### src/rtl/divider_pkg.sv
// Shared definitions for the sequential 8-by-4 divider.
// Holds the default operand widths, the iteration count, the quotient value
// reported on a divide by zero, and the controller state encoding.
package divider_pkg;

    localparam int unsigned DVD_W_DEF = 8;
    localparam int unsigned DVS_W_DEF = 4;
    localparam int unsigned ITERS     = DVD_W_DEF;

    localparam logic [DVD_W_DEF-1:0] DBZ_QUOT = '1;

    typedef enum logic [1:0] {
        ST_IDLE = 2'd0,
        ST_CALC = 2'd1,
        ST_DONE = 2'd2
    } state_e;

endpackage

### src/rtl/seq_divider_8by4_if.sv
// Request/result bundle of the sequential divider.
// master (requester): drives start, dividend, divisor; sees the results.
// slave  (divider)  : receives the request; drives quotient, remainder,
//                     busy, done, div_by_zero.
interface seq_divider_8by4_if
    import divider_pkg::*;
#(
    parameter int unsigned DVD_W = DVD_W_DEF,
    parameter int unsigned DVS_W = DVS_W_DEF
);

    logic             start;
    logic [DVD_W-1:0] dividend;
    logic [DVS_W-1:0] divisor;
    logic [DVD_W-1:0] quotient;
    logic [DVS_W-1:0] remainder;
    logic             busy;
    logic             done;
    logic             div_by_zero;

    modport master (
        output start, dividend, divisor,
        input  quotient, remainder, busy, done, div_by_zero
    );

    modport slave (
        input  start, dividend, divisor,
        output quotient, remainder, busy, done, div_by_zero
    );

endinterface

### src/rtl/div_step.sv
// One unsigned restoring-division iteration (purely combinational).
// Ports:
//   i_prem : current partial remainder (DVS_W+1 bits)
//   i_bit  : next dividend bit, shifted in as the new LSB
//   i_dvs  : divisor
//   o_prem : partial remainder after the conditional subtract
//   o_qbit : quotient bit produced by this iteration
module div_step #(
    parameter int unsigned DVS_W = 4
) (
    input  logic [DVS_W:0]   i_prem,
    input  logic             i_bit,
    input  logic [DVS_W-1:0] i_dvs,
    output logic [DVS_W:0]   o_prem,
    output logic             o_qbit
);

    localparam int unsigned SHW = DVS_W + 2;

    logic [SHW-1:0] w_shift;
    logic [SHW-1:0] w_dvs_ext;
    logic [SHW-1:0] w_diff;

    // The partial remainder is always below the divisor, so the shifted value
    // fits in DVS_W+1 bits; the extra bit only keeps the arithmetic obviously safe.
    assign w_shift   = {i_prem, i_bit};
    assign w_dvs_ext = SHW'(i_dvs);
    assign w_diff    = w_shift - w_dvs_ext;
    assign o_qbit    = (w_shift >= w_dvs_ext);
    assign o_prem    = o_qbit ? (DVS_W+1)'(w_diff) : (DVS_W+1)'(w_shift);

endmodule

### src/rtl/seq_divider_8by4.sv
// Sequential unsigned divider: DVD_W-bit dividend by DVS_W-bit divisor,
// one restoring iteration per clock, results registered and held until the
// next completion.
// Ports:
//   clk   : rising-edge clock
//   rst_n : asynchronous active-low reset
//   bus   : slave side of seq_divider_8by4_if (start/dividend/divisor in,
//           quotient/remainder/busy/done/div_by_zero out)
module seq_divider_8by4
    import divider_pkg::*;
#(
    parameter int unsigned DVD_W = DVD_W_DEF,
    parameter int unsigned DVS_W = DVS_W_DEF
) (
    input  logic                clk,
    input  logic                rst_n,
    seq_divider_8by4_if.slave   bus
);

    localparam int unsigned CNT_W = $clog2(ITERS);

    state_e           r_state;
    logic [DVD_W-1:0] r_dvd;
    logic [DVS_W-1:0] r_dvs;
    logic [DVS_W:0]   r_prem;
    logic [CNT_W-1:0] r_cnt;
    logic [DVD_W-1:0] r_quot;
    logic [DVS_W-1:0] r_rem;
    logic             r_busy;
    logic             r_done;
    logic             r_dbz;

    logic [DVS_W:0]   w_prem;
    logic             w_qbit;

    div_step #(.DVS_W(DVS_W)) u_step (
        .i_prem (r_prem),
        .i_bit  (r_dvd[DVD_W-1]),
        .i_dvs  (r_dvs),
        .o_prem (w_prem),
        .o_qbit (w_qbit)
    );

    // Controller and datapath. r_dvd doubles as the quotient accumulator:
    // each iteration consumes its MSB and shifts the new quotient bit into its LSB.
    always_ff @(posedge clk or negedge rst_n) begin
        if (!rst_n) begin
            r_state <= ST_IDLE;
            r_dvd   <= '0;
            r_dvs   <= '0;
            r_prem  <= '0;
            r_cnt   <= '0;
            r_quot  <= '0;
            r_rem   <= '0;
            r_busy  <= 1'b0;
            r_done  <= 1'b0;
            r_dbz   <= 1'b0;
        end else begin
            r_done <= 1'b0;
            case (r_state)
                ST_IDLE, ST_DONE: begin
                    if (bus.start) begin
                        r_dvd  <= bus.dividend;
                        r_dvs  <= bus.divisor;
                        r_prem <= '0;
                        r_cnt  <= '0;
                        if (bus.divisor == '0) begin
                            r_quot  <= DVD_W'(DBZ_QUOT);
                            r_rem   <= '0;
                            r_dbz   <= 1'b1;
                            r_done  <= 1'b1;
                            r_state <= ST_DONE;
                        end else begin
                            r_busy  <= 1'b1;
                            r_state <= ST_CALC;
                        end
                    end else begin
                        r_state <= ST_IDLE;
                    end
                end
                ST_CALC: begin
                    r_dvd  <= {r_dvd[DVD_W-2:0], w_qbit};
                    r_prem <= w_prem;
                    r_cnt  <= r_cnt + CNT_W'(1);
                    if (r_cnt == CNT_W'(ITERS - 1)) begin
                        r_quot  <= {r_dvd[DVD_W-2:0], w_qbit};
                        r_rem   <= w_prem[DVS_W-1:0];
                        r_dbz   <= 1'b0;
                        r_done  <= 1'b1;
                        r_busy  <= 1'b0;
                        r_state <= ST_DONE;
                    end
                end
                default: r_state <= ST_IDLE;
            endcase
        end
    end

    assign bus.quotient    = r_quot;
    assign bus.remainder   = r_rem;
    assign bus.busy        = r_busy;
    assign bus.done        = r_done;
    assign bus.div_by_zero = r_dbz;

endmodule
### src/flat_wrapper.sv
// flat-port wrapper written by rule: the top's interface ports become plain ports
module seq_divider_8by4_flat import divider_pkg::*;
#(
    parameter int unsigned DVD_W = DVD_W_DEF,
    parameter int unsigned DVS_W = DVS_W_DEF
)
  (clk, rst_n, bus_start, bus_dividend, bus_divisor, bus_quotient, bus_remainder, bus_busy, bus_done, bus_div_by_zero);
  seq_divider_8by4_if #(.DVD_W(DVD_W), .DVS_W(DVS_W)) bus_i ();
  input  logic clk;
  input  logic rst_n;
  input wire logic [$bits(bus_i.start)-1:0] bus_start;
  input wire logic [$bits(bus_i.dividend)-1:0] bus_dividend;
  input wire logic [$bits(bus_i.divisor)-1:0] bus_divisor;
  output wire logic [$bits(bus_i.quotient)-1:0] bus_quotient;
  output wire logic [$bits(bus_i.remainder)-1:0] bus_remainder;
  output wire logic [$bits(bus_i.busy)-1:0] bus_busy;
  output wire logic [$bits(bus_i.done)-1:0] bus_done;
  output wire logic [$bits(bus_i.div_by_zero)-1:0] bus_div_by_zero;
  assign bus_i.start = bus_start;
  assign bus_i.dividend = bus_dividend;
  assign bus_i.divisor = bus_divisor;
  assign bus_quotient = bus_i.quotient;
  assign bus_remainder = bus_i.remainder;
  assign bus_busy = bus_i.busy;
  assign bus_done = bus_i.done;
  assign bus_div_by_zero = bus_i.div_by_zero;
  seq_divider_8by4 #(.DVD_W(DVD_W), .DVS_W(DVS_W)) u_core (.clk(clk), .rst_n(rst_n), .bus(bus_i));
endmodule
### config.mk
export PLATFORM = ihp-sg13g2
export DESIGN_NAME = seq_divider_8by4_flat
export DESIGN_NICKNAME = d
export VERILOG_FILES = /design/src/rtl/divider_pkg.sv /design/src/rtl/seq_divider_8by4_if.sv /design/src/rtl/div_step.sv /design/src/rtl/seq_divider_8by4.sv /design/src/flat_wrapper.sv
export SDC_FILE = /design/constraint.sdc
export NUM_CORES = 1
export LEC_CHECK = 0
export BUFFER_PORTS_ARGS = -buffer_cell sg13g2_buf_2
export CAP_MARGIN = 10
export CORE_UTILIZATION = 56
export CTS_CLUSTER_DIAMETER = 100
export DETAILED_ROUTE_END_ITERATION = 12
export GPL_ROUTABILITY_DRIVEN = 0
export GPL_TIMING_DRIVEN = 0
export PLACE_DENSITY = 0.89
export SETUP_SLACK_MARGIN = 0.1
export SLEW_MARGIN = 20
export SYNTH_ARGS = -nofsm -noshare
export SYNTH_HDL_FRONTEND = slang
export SYNTH_SLANG_ARGS = --single-unit
export TNS_END_PERCENT = 20
### constraint.sdc
create_clock -name clk -period 1.7 [get_ports clk]
set_input_delay 0.17 -clock clk [delete_from_list [all_inputs] [get_ports clk]]
set_output_delay 0.17 -clock clk [all_outputs]
set_load 0.01 [all_outputs]
* Word-level counts from Yosys, hierarchy flattened *
Cells that the tools add are included.

storage, ports and cells
  register bits = 37
  input bits = 15
  output and inout bits = 15
  logic and storage cells = 58

cells by class
  $add $sub $neg = 2
  order comparisons = 1
  equal/unequal tests = 7
  muxes and demuxes = 30
  reductions and logical operators = 8

operators by type and width
  cell                 number
  $mux 8               4
  $pmux 8 s2           2
  $mux 4               3
  $mux 5               2
  $pmux 5 s2           1
  $mux 1               8
  $pmux 4 s2           1
  $reduce_and 4->1     2
  $ge 6x4->1           1
  $mux 2               3
  $pmux 1 s2           3
  $pmux 3 s2           1
  $sub 5x4->5          1
  $logic_not 4->1      1
  $ne 2x1->1 const B   2
  $ne 2x2->1 const B   2
  $pmux 2 s2           1
  $reduce_and 2->1     2
  $add 3x1->3 const B  1
  $eq 3x3->1 const B   1
  $mux 3               1
  $eq 2x1->1 const B   1
  $eq 2x2->1 const B   1
  $logic_not 2->1      1
  other kinds (2)      2

* Longest topological paths before layout *
Gate-level depths: netlist of the first run.

  word-level depth = 4
  mapped depth = 7
  mapped depth without buffers = 6

* Modules after synthesis *
A second synthesis of the first run with hierarchy kept.

second synthesis, totals
  cells, all modules = 187
  area, all modules = 3,272.6 µm²

by module, submodules not included
  module            times used  cells each  area an instance (µm²)  seq. area each (µm²)
  seq_divider_8by4  1           142         2,800.9                 1,812.6
  div_step          1           45          471.7                   0.0

* Least setup slack after synthesis of the first run *
No wires, ideal clock.

  path kind = register to register
  from = register u_core.r_dvs[1]
  to = register u_core.r_prem[3]
  setup time = 0.128 ns
  arrival = 0.861 ns
  required time = 1.572 ns
  setup slack = 0.711 ns
  stages on the path, launching flop included = 7
  path buffers = 0
  period minus slack after synthesis = 0.989 ns
  cells stage by stage = dfrbpq_1 > nor2b_1 > o21ai_1 > a21oi_2 > xor2_1 > mux2_1 > o21ai_1

between the ends
  word-level cells in the longest chain between the ends = 3
  elaborated cells on any way between the ends = 4

ends and longest elaborated chain
  element                                           line                            RTL
  from (decl)                                       seq_divider_8by4.sv:24          logic [DVS_W-1:0] r_dvs;
  from (signal assigned)                            seq_divider_8by4.sv:64          r_dvs <= bus.divisor;
  $sub 5x4->5 / $ge 6x4->1 (equally long branches)  div_step.sv:28, div_step.sv:29
  $mux 5 (*)                                        div_step.sv:30                  assign o_prem = o_qbit ? (DVS_W+1)'(w_diff) : (DVS_W+1)'(w_shift);
  $pmux 5 s2 (*)                                    seq_divider_8by4.sv:60          case (r_state)
  to (signal assigned)                              seq_divider_8by4.sv:83          r_prem <= w_prem;
  to (decl)                                         seq_divider_8by4.sv:25          logic [DVS_W:0] r_prem;

Mark *: on every way between the ends. The rest lies on a longest branch, timed or not.
A chain may end at the register's enable or synchronous reset.

* Worst setup path after layout of the first run *
  from = register u_core.r_state[0]
  to = register u_core.r_rem[2], in the netlist u_core.bus.remainder[2]

between the ends
  word-level cells in the longest chain between the ends = 4
  elaborated cells on any way between the ends = 10

ends and longest elaborated chain
  element                                               line                    RTL
  from (decl)                                           seq_divider_8by4.sv:22  state_e r_state;
  from (signal assigned)                                seq_divider_8by4.sv:48  r_state <= ST_IDLE;
  from (signal assigned)                                seq_divider_8by4.sv:72  r_state <= ST_DONE;
  from (signal assigned)                                seq_divider_8by4.sv:75  r_state <= ST_CALC;
  $eq 2x2->1 / $logic_not 2->1 (equally long branches)  seq_divider_8by4.sv:60
  $reduce_or 2->1                                       seq_divider_8by4.sv:60
  $ne 2x1->1 (no line) (tied with other cells)          n/a
  $reduce_and 4->1 (no line)                            n/a
  to (signal assigned)                                  seq_divider_8by4.sv:87  r_rem <= w_prem[DVS_W-1:0];
  to (decl)                                             seq_divider_8by4.sv:28  logic [DVS_W-1:0] r_rem;

Several ways; a longest one is shown, not always the timed one.

==> results of run 1 <==
-- metrics by stage --
step | util | setup slack, ps
after floorplan | - | 711
after global placement | 0.631 | 569
after detailed placement | 0.648 | 401
after CTS | 0.676 | 444
after global routing | 0.676 | 311
final | 0.676 | 431
-- worst paths after layout --
check | start | end | slack (ps) | cells after the start
hold reg to reg | u_core.bus.remainder[3] | u_core.bus.remainder[3] | 290 | 2
setup reg to reg | u_core.r_state[0] | u_core.bus.remainder[2] | 430 | 7
max in group asynchronous | rst_n | u_core.r_cnt[2] | 820 | 4
min in group asynchronous | rst_n | u_core.r_prem[4] | 270 | 2
hold / removal | bus_divisor[0] | u_core.r_dvs[0] | 130 | 3
setup / recovery | u_core.r_state[0] | u_core.bus.remainder[2] | 430 | 7
-- state kept, by name (all words and copies together), names as in the netlist --
signal	count
u_core.bus.remainder	4
u_core.bus.done	1
u_core.r_dvs	4
u_core.bus.busy	1
u_core.bus.div_by_zero	1
u_core.r_cnt	3
u_core.r_dvd	8
u_core.r_state	2
u_core.r_prem	5
u_core.bus.quotient	8
-- cell usage after synthesis (all sizes together) --
master,count
xor2,2
or4,1
xnor2,4
nor2,21
a221oi,2
mux2,5
and2,2
and3,1
nor2b,7
or2,1
dfrbpq,37
inv,6
nor4,1
o21ai,22
a21oi,20
nand3,3
a22oi,1
nand2b,16
buf,7
nand2,11
a21o,1
-- area by class of cell --
| type | instances | area (um2) |
|---|---|---|
| Clock inverter | 3 | 16.3 |
| Fill cell | 264 | 1710 |
| Clock buffer | 9 | 131 |
| Multi-Input combinational cell | 121 | 1170 |
| Timing Repair Buffer | 41 | 350 |
| Sequential cell | 37 | 1810 |
| Inverter | 6 | 32.7 |
| Buffer | 7 | 54.4 |
-- routing by layer --
metal / global-route usage / vias up / part of all wire
Metal5: 0 / - / 0
Metal4: 0 / 0 / 0.022
Metal3: 0.100 / 23 / 0.43
Metal2: 0.189 / 583 / 0.55
Metal1: - / 707 / -
-- worst max-delay path, stage by stage, from the launching register on --
cell and delay [ps]:
dfrbpq_1 210, nor2b_2 190, nand2_2 170, a21oi_2 120, buf_2 110, buf_1 190
nand2b_1 120, o21ai_1 50
-- cells in the final DEF, fill, tap and decap left out, types with 3 or more instances in the layout --
cell      synthesis  final
dfrbpq_1         37     37
buf_2             2     31
o21ai_1          22     22
nor2_1           21     21
a21oi_1          18     18
buf_1             5     17
nand2b_1         16     16
nand2_1          10     10
inv_1             6      9
buf_4             0      9
nor2b_1           5      5
mux2_1            5      5
xnor2_1           4      4
nand3_1           3      3
-- logic make-up (layout without fill, tap and decap cells) --
group | count (synthesis) | after routing | share of synthesized area
flip-flops | 37 | 37 | 0.591
XOR/XNOR | 6 | 6 | 0.0284
buffers and inverters | 13 | 66 | 0.0284
AND/OR/NAND/NOR | 64 | 64 | 0.178
AO/OA/AOI/OAI | 46 | 46 | 0.145
multiplexers | 5 | 5 | 0.0296
-- power breakdown --
group          total [mW]  internal (mW)  switching (mW)
Sequential           1.84           1.68           0.160
Clock               0.395          0.199           0.196
Combinational        1.02          0.460           0.560
Total                3.26           2.34           0.916
==> results.py, run 1 <==
metrics = {
    "status": {
        "status": "finished clean",
    },
    "flow_run": {
        "maxCapViolCount": 0,
    },
    "global_route": {
        "grt_pass1_vias": 1399,
        "grt_max_degree": 9,
        "grt_usage": 0.0692,
        "grt_pass1_wl_mm": 8.76,
        "overflow": 0,
        "antenna_found_initial": 0,
    },
    "detailed_routing": {
        "wl_per_cell_um": 24.5,
        "antenna_left": 0,
        "routed_wl_mm": 5.48,
        "metal4_length_um": 121,
        "vias": 1313,
        "drt-initial-drc-count": 88,
        "dr.pass1.iters": 4,
        "drt-metal2-wl_mm": 3.03,
        "viasPerCell": 5.86,
        "wl_metal3_mm": 2.33,
        "drc": 0,
    },
    "sta": {
        "finalSetupViolations": 0,
        "maxSlewHeadroom": 0.882,
        "clock-skew-final_ps": 4.93,
        "drv_fanout": 0,
        "hold_ws_ps": 135,
        "fin_setup_tns_ps": 0,
        "rsz0062_at_grt": "false",
        "final-hold-violation-count": 0,
        "clock.fmax_ghz": 0.788,
        "layout_min_cycle_time_ps": 1270,
        "period_share": 0.747,
        "tightestPinTransition_ps": 295,
        "slew_viol_final": 0,
    },
    "worst_setup_path": {
        "required_ps": 1800,
        "critPathMaxFanout": 8,
        "worstPathArrival_ps": 1370,
        "end_kind": "register",
        "worstSetupPathType": "reg -> reg",
        "startpoint_type": "register",
    },
    "synthesis": {
        "ys_types": 25,
        "syn-num-nets": 186,
        "netlist_instances": 171,
        "yosys.area.top_type_share": 0.591,
        "synth-seq-cells": 37,
        "synth_area_um2": 3070,
        "synth.top_cells.by_area": "dfrbpq_1 (59%), o21ai_1 (6.5%), a21oi_1 (5.3%)",
        "ys.warnings.count": 1,
        "ys_seq_area_frac": 0.591,
        "synth_area_leader_cell": "dfrbpq_1",
        "postSynthAreaPerCell_um2": 17.9,
    },
    "die": {
        "fp.dieH_um": 109,
        "core_um2": 5270,
        "start_util": 0.581,
        "die_x_um": 109,
        "die-area_um2": 11900,
        "io_pins": 30,
        "n_tap_cell": 0,
        "rows": 19,
    },
    "clock_network": {
        "tritoncts": "built",
        "cts_setup_buffers": 0,
        "cts.sinks": 37,
        "root_buffer": "buf_4",
        "cts_hold_buf": 0,
        "cts_buffers": 9,
        "htreeDepth": 3,
        "clk_latency_ps": 220,
        "cts_max_path_buffers": 2,
        "ctsResizeCount": 0,
        "path_clk_slew_ps": 40,
    },
    "pwr": {
        "ir_drop_mv": 14.1,
        "power_density_nw_per_um2": 914,
        "p_leak_nw": 125,
        "power_mw": 3.26,
    },
    "final_layout": {
        "n_antenna_cell": 0,
        "nets": 238,
        "syn_to_final_growth_pct": 16.2,
        "fin_cells": 224,
        "drive_above_1_share": 0.201,
        "fin_area_um2": 3560,
    },
    "placement": {
        "placed_area_um2": 3420,
        "dp_hpwl_mm": 4.18,
        "dpl.cell_count": 212,
        "io_buffer_count": 29,
    },
    "min_path": {
        "hp-class": "in -> reg",
    },
}
Note: power is estimated with default switching activity, not from simulation.
==> inputs of run 2 (changes only) <==
--- a/config.mk
+++ b/config.mk
@@ -7,12 +7,12 @@
 export LEC_CHECK = 0
 export BUFFER_PORTS_ARGS = -buffer_cell sg13g2_buf_2
 export CAP_MARGIN = 10
-export CORE_UTILIZATION = 56
+export CORE_UTILIZATION = 55
 export CTS_CLUSTER_DIAMETER = 100
 export DETAILED_ROUTE_END_ITERATION = 12
 export GPL_ROUTABILITY_DRIVEN = 0
 export GPL_TIMING_DRIVEN = 0
-export PLACE_DENSITY = 0.89
+export PLACE_DENSITY = 0.87
 export SETUP_SLACK_MARGIN = 0.1
 export SLEW_MARGIN = 20
 export SYNTH_ARGS = -nofsm -noshare
==> constraint.sdc (replaced) <==
create_clock -name clk -period 1.25 [get_ports clk]
set_input_delay 0.125 -clock clk [delete_from_list [all_inputs] [get_ports clk]]
set_output_delay 0.125 -clock clk [all_outputs]
set_load 0.01 [all_outputs]
==> run 2 against run 1 <==
Sequential cell count did not move. Highest routed layer unchanged. Routed wire length down 0.78%. Clock-buffer cell count did not move. Fmax grew 15%. Die area rose by 1.2%. Critical endpoint is now u_core.r_prem[3]. Cell area rose by 2.0%.
==> results.py, run 2 (synthesis gave the netlist of run 1 again) <==
metrics = {
    "status": {
        "status": "finished clean",
    },
    "clock_network": {
        "cts_max_path_buffers": 2,
        "htreeDepth": 3,
        "cts_buffers": 9,
        "cts.sinks": 37,
        "cts_hold_buf": 0,
        "clk_latency_ps": 230,
        "root_buffer": "buf_4",
        "tritoncts": "built",
        "path_clk_slew_ps": 40,
    },
    "die": {
        "core_um2": 5340,
        "rows": 19,
        "die_x_um": 110,
        "n_tap_cell": 0,
        "start_util": 0.574,
        "fp.dieH_um": 110,
        "io_pins": 30,
        "die-area_um2": 12000,
    },
    "worst_setup_path": {
        "startpoint_type": "register",
        "cp-startpoint": "u_core.r_dvs[1]",
        "cp_cell_sequence": "nor2b_2 > o21ai_1 > a21oi_2 > xor2_1 > mux2_1 > o21ai_1",
        "critPathMaxFanout": 4,
        "path_common_cell": "o21ai_1",
        "critPathTopFamily": "compound AO/OA/AOI/OAI gates",
        "worstSetupPathType": "reg -> reg",
        "slowest_delay_ps": 200,
        "end_kind": "register",
        "r2r-start": "u_core.r_dvs[1]",
        "required_ps": 1340,
        "slowest_stage": "dfrbpq_2",
        "cp_num_buf_inv": 0,
        "worstPathArrival_ps": 1190,
    },
    "sta": {
        "tightestPinTransition_ps": 314,
        "clock-skew-final_ps": 6.23,
        "maxSlewHeadroom": 0.875,
        "slew_viol_final": 0,
        "final-hold-violation-count": 0,
        "rsz0062_at_grt": "true",
        "fin_setup_tns_ps": 0,
        "clock.fmax_ghz": 0.903,
        "hold_ws_ps": 67.3,
        "period_share": 0.886,
        "finalSetupViolations": 0,
        "drv_fanout": 0,
        "layout_min_cycle_time_ps": 1110,
    },
    "final_layout": {
        "final.fill_count": 249,
        "final_core_util": 0.680,
        "drive_above_1_share": 0.225,
        "multi_input_area_um2": 1170,
        "syn_to_final_growth_pct": 18.5,
        "layout_common_cells": "dfrbpq_1 (34), buf_2 (33), o21ai_1 (22), nor2_1 (21), buf_1 (21)",
        "n_antenna_cell": 0,
        "area.sequential_um2": 1820,
        "nets": 245,
        "mostFrequentLayoutCell": "dfrbpq_1",
    },
    "global_route": {
        "grt_usage": 0.0655,
        "grt_pass1_wl_mm": 8.61,
        "grt_pass1_vias": 1417,
        "overflow": 0,
        "grt_max_degree": 9,
        "antenna_found_initial": 0,
    },
    "pwr": {
        "power_density_nw_per_um2": 1240,
        "ir_drop_mv": 9.44,
        "p_leak_nw": 130,
        "power_mw": 4.52,
    },
    "placement": {
        "dp_hpwl_mm": 4.10,
        "io_buffer_count": 29,
    },
    "detailed_routing": {
        "routed_wl_mm": 5.44,
        "wl_per_cell_um": 23.5,
        "vias": 1378,
        "drc": 0,
        "dr.pass1.iters": 4,
        "antenna_left": 0,
        "viasPerCell": 5.97,
        "drt-initial-drc-count": 81,
    },
    "flow_run": {
        "maxCapViolCount": 0,
    },
    "min_path": {
        "hp-class": "in -> reg",
        "min-delay-start": "bus_divisor[0]",
    },
}
==> run 2: power by group <==
group          switching [mW]  internal, mW
sequential              0.215          2.30
clock                   0.276         0.271
combinational           0.789         0.670
total                    1.28          3.24
==> run 2: metrics by stage <==
step,cell area [um2],worst slack [ps],std cells
final,3630,143,231
after global routing,3630,54.0,231
after CTS,3570,131,225
after detailed placement,3420,-12.3,212
after global placement,3330,165,200
after floorplan,3070,261,171
==> run 2: final timing paths <==
kind                                           end  slack [ps]  cells after the start
setup / recovery                  u_core.r_prem[3]         140                      6
hold / removal                     u_core.r_dvs[0]          70                      3
setup reg to reg                  u_core.r_prem[3]         140                      6
hold reg to reg            u_core.bus.remainder[2]         290                      2
max in group asynchronous   u_core.bus.quotient[7]         760                      3
min in group asynchronous          u_core.r_dvd[3]         190                      2
==> run 2: final cells by class <==
class / count / area share
Sequential cell: 37 / 0.500
Multi-Input combinational cell: 121 / 0.322
Timing Repair Buffer: 48 / 0.113
Clock buffer: 9 / 0.0359
Buffer: 7 / 0.0155
Inverter: 6 / 0.00899
Clock inverter: 3 / 0.00449
==> run 2: metal layers <==
| layer | track usage | wire, um | share of wire |
|---|---|---|---|
| Metal5 | 0 | 0 | 0 |
| Metal4 | 0 | 136 | 0.025 |
| Metal3 | 0.0954 | 2320 | 0.43 |
| Metal2 | 0.177 | 2980 | 0.55 |
==> run 2: worst register-to-register path: cells and delay by family, from the launching register on <==
kind                      cells  stage delay, ps
muxes                         1             190
xor gates and xnor gates      1             140
DFF                           1             200
AOI/OAI and AO/OA             3             340
and+or+nand+nor               1             100
==> run 2: repair_timing <==
item | CTS | global route
gates resized for setup | 2 | 6
pin swaps | 1 | 3
endpoints found under the setup margin | 10 | 19
setup buffers | 1 | 6
==> inputs of run 3 (changes only) <==
--- a/config.mk
+++ b/config.mk
@@ -6,16 +6,16 @@
 export NUM_CORES = 1
 export LEC_CHECK = 0
 export BUFFER_PORTS_ARGS = -buffer_cell sg13g2_buf_2
-export CAP_MARGIN = 10
-export CORE_UTILIZATION = 55
+export CORE_UTILIZATION = 56
 export CTS_CLUSTER_DIAMETER = 100
 export DETAILED_ROUTE_END_ITERATION = 12
 export GPL_ROUTABILITY_DRIVEN = 0
 export GPL_TIMING_DRIVEN = 0
-export PLACE_DENSITY = 0.87
+export PLACE_DENSITY = 0.88
 export SETUP_SLACK_MARGIN = 0.1
 export SLEW_MARGIN = 20
 export SYNTH_ARGS = -nofsm -noshare
 export SYNTH_HDL_FRONTEND = slang
+export SYNTH_HIERARCHICAL = 1
 export SYNTH_SLANG_ARGS = --single-unit
 export TNS_END_PERCENT = 20
==> run 3 against run 2 <==
The run now ends with negative setup slack unresolved. Die area rose by 3.3%. Non-clock buffer count is 2 higher. Largest cell class unchanged. Power grew 8.3%. Core utilization increased by 5.0 points. Worst hold slack improved by 37 ps. Clock-buffer cell count is the same.
==> results.py, run 3 <==
metrics = {
    "detailed_routing": {
        "metal4_length_um": 194,
        "drt-initial-drc-count": 87,
        "dr.pass1.iters": 4,
        "drt-metal2-wl_mm": 3.57,
        "viasPerCell": 6.20,
        "wl_metal3_mm": 2.39,
        "wl_per_cell_um": 24.7,
        "drc": 0,
        "antenna_left": 0,
        "routed_wl_mm": 6.16,
        "vias": 1543,
    },
    "global_route": {
        "antenna_found_initial": 0,
        "grt_pass1_wl_mm": 9.73,
        "overflow": 0,
        "grt_max_degree": 9,
        "grt_pass1_vias": 1555,
        "grt_usage": 0.0726,
    },
    "synthesis": {
        "synth-seq-cells": 37,
        "ys_seq_area_frac": 0.554,
        "yosysMostFrequentCell": "dfrbpq_1",
        "synth_area_um2": 3270,
        "postSynthAreaPerCell_um2": 17.5,
        "ys_types": 31,
        "netlist_instances": 187,
        "yosys-top-cells-count": "dfrbpq_1 (37), inv_1 (29), a22oi_1 (14)",
        "syn-num-nets": 202,
        "synth.top_cells.by_area": "dfrbpq_1 (55%), mux2_1 (6.1%), inv_1 (4.8%)",
        "yosys.area.top_type_share": 0.554,
        "synth_ff_type": "dfrbpq_1",
        "ys.warnings.count": 5,
        "synth_area_leader_cell": "dfrbpq_1",
    },
    "worst_setup_path": {
        "cp-startpoint": "u_core/r_dvs[0]",
        "r2r_cells": 9,
        "r2r-start": "u_core/r_dvs[0]",
        "required_ps": 1360,
        "end_kind": "register",
        "rrSetupSlack_ps": -120,
        "startpoint_type": "register",
        "worstPathArrival_ps": 1490,
        "critPathMaxFanout": 4,
        "worstSetupPathType": "reg -> reg",
    },
    "clock_network": {
        "cts.sinks": 37,
        "htreeDepth": 3,
        "tritoncts": "built",
        "path_clk_slew_ps": 40,
        "cts_max_path_buffers": 2,
        "root_buffer": "buf_4",
        "cts_buffers": 9,
        "clk_latency_ps": 220,
        "cts_hold_buf": 0,
    },
    "status": {
        "violations": "negative setup slack",
        "status": "finished, violations left",
    },
    "sta": {
        "fin_setup_tns_ps": -906,
        "clock.fmax_ghz": 0.728,
        "layout_min_cycle_time_ps": 1370,
        "maxSlewHeadroom": 0.858,
        "hold_ws_ps": 104,
        "clock-skew-final_ps": 5.77,
        "finalSetupViolations": 11,
        "tightestPinTransition_ps": 357,
        "worst_slack_ps": -123,
        "drv_fanout": 0,
        "slew_viol_final": 0,
        "period_share": 1.10,
        "final-hold-violation-count": 0,
        "rsz0062_at_grt": "true",
    },
    "pwr": {
        "power_mw": 4.89,
        "ir_drop_mv": 10.9,
        "p_leak_nw": 121,
        "power_density_nw_per_um2": 1230,
    },
    "die": {
        "rows": 19,
        "fp.dieH_um": 111,
        "die_x_um": 111,
        "core_um2": 5450,
        "n_tap_cell": 0,
        "die-area_um2": 12400,
        "start_util": 0.601,
        "io_pins": 30,
    },
    "final_layout": {
        "final.fill_count": 231,
        "fin_cells": 249,
        "mostFrequentLayoutCell": "buf_2",
        "layout_common_cells": "buf_2 (32), inv_1 (31), dfrbpq_1 (31), buf_1 (19), a22oi_1 (14)",
        "drive_above_1_share": 0.265,
        "n_antenna_cell": 0,
        "nets": 263,
        "final_core_util": 0.730,
        "syn_to_final_growth_pct": 21.5,
    },
    "min_path": {
        "hp-class": "in -> reg",
        "hold_depth": 2,
        "min-delay-start": "bus_divisor[1]",
    },
    "flow_run": {
        "maxCapViolCount": 0,
    },
    "placement": {
        "dp_hpwl_mm": 4.52,
        "dpl.cell_count": 228,
        "io_buffer_count": 29,
    },
}
run 3: cell types whose count changed in the layout (fill, tap and decap cells not counted), sizes merged, moves of 5 or more:
cell    change
o21ai      -10
mux2        +6
a22oi      +13
nand2b     -12
a21o        +5
inv        +24
nor2       -12
nor4        +5
a21oi      -15
run 3: cell type report:
class,count,area [um2],area share
inverter,30,171,0.0429
clock buffer,9,131,0.0328
buffer,7,78.0,0.0196
multi-input combinational,113,1300,0.328
timing repair buffer,50,455,0.115
clock inverter,3,16.3,0.00411
sequential,37,1820,0.458
run 3: worst max-delay path, stage by stage (launching register included):
cell	delay (ps)
dfrbpq_2	190
nor2b_2	90
a221oi_1	320
buf_1	150
nor3_2	40
buf_2	90
o21ai_1	100
nand4_1	140
a22oi_1	100
inv_1	40
run 3: metal layers:
metal	global-route usage	part of all wire	vias to the layer above
Metal3	0.106	0.39	46
Metal2	0.193	0.58	704
Metal1	-	-	793
Metal5	0	0	-
Metal4	0.00272	0.032	0
run 3: what timing repair did:
| item | 4_1_cts | 5_1_grt |
|---|---|---|
| endpoints found under the setup margin | 29 | 29 |
| cloned | 0 | 0 |
| setup buffers | 7 | 2 |
| endpoints found under the hold margin | 0 | 0 |
| pin swaps | 20 | 10 |
| resized for setup | 19 | 8 |
run 3: cell families after synthesis:
| group | share of synthesized area |
|---|---|
| buffers and inverters | 0.0704 |
| xor gates and xnor gates | 0.0266 |
| DFF | 0.554 |
| muxes | 0.0610 |
| AOI/OAI and AO/OA | 0.126 |
| and+or+nand+nor | 0.162 |
run 3: worst paths after layout:
path / to
max: u_core/r_prem[4]
min: u_core/r_dvs[1]
max reg2reg: u_core/r_prem[4]
min reg2reg: u_core/bus.busy
max in group asynchronous: u_core/r_cnt[0]
min in group asynchronous: u_core/r_prem[1]
run 3: stage by stage:
step	setup WS, ps	area (um2)
floorplan	30.1	3270
global placement	-86.0	3540
detailed placement	-133	3620
CTS	-47.0	3920
global route	-244	3980
finish	-123	3980
run 3: report_power, final:
group | switching, mW | internal, mW
combinational | 0.951 | 0.868
sequential | 0.247 | 2.29
clock | 0.265 | 0.271
total | 1.46 | 3.43
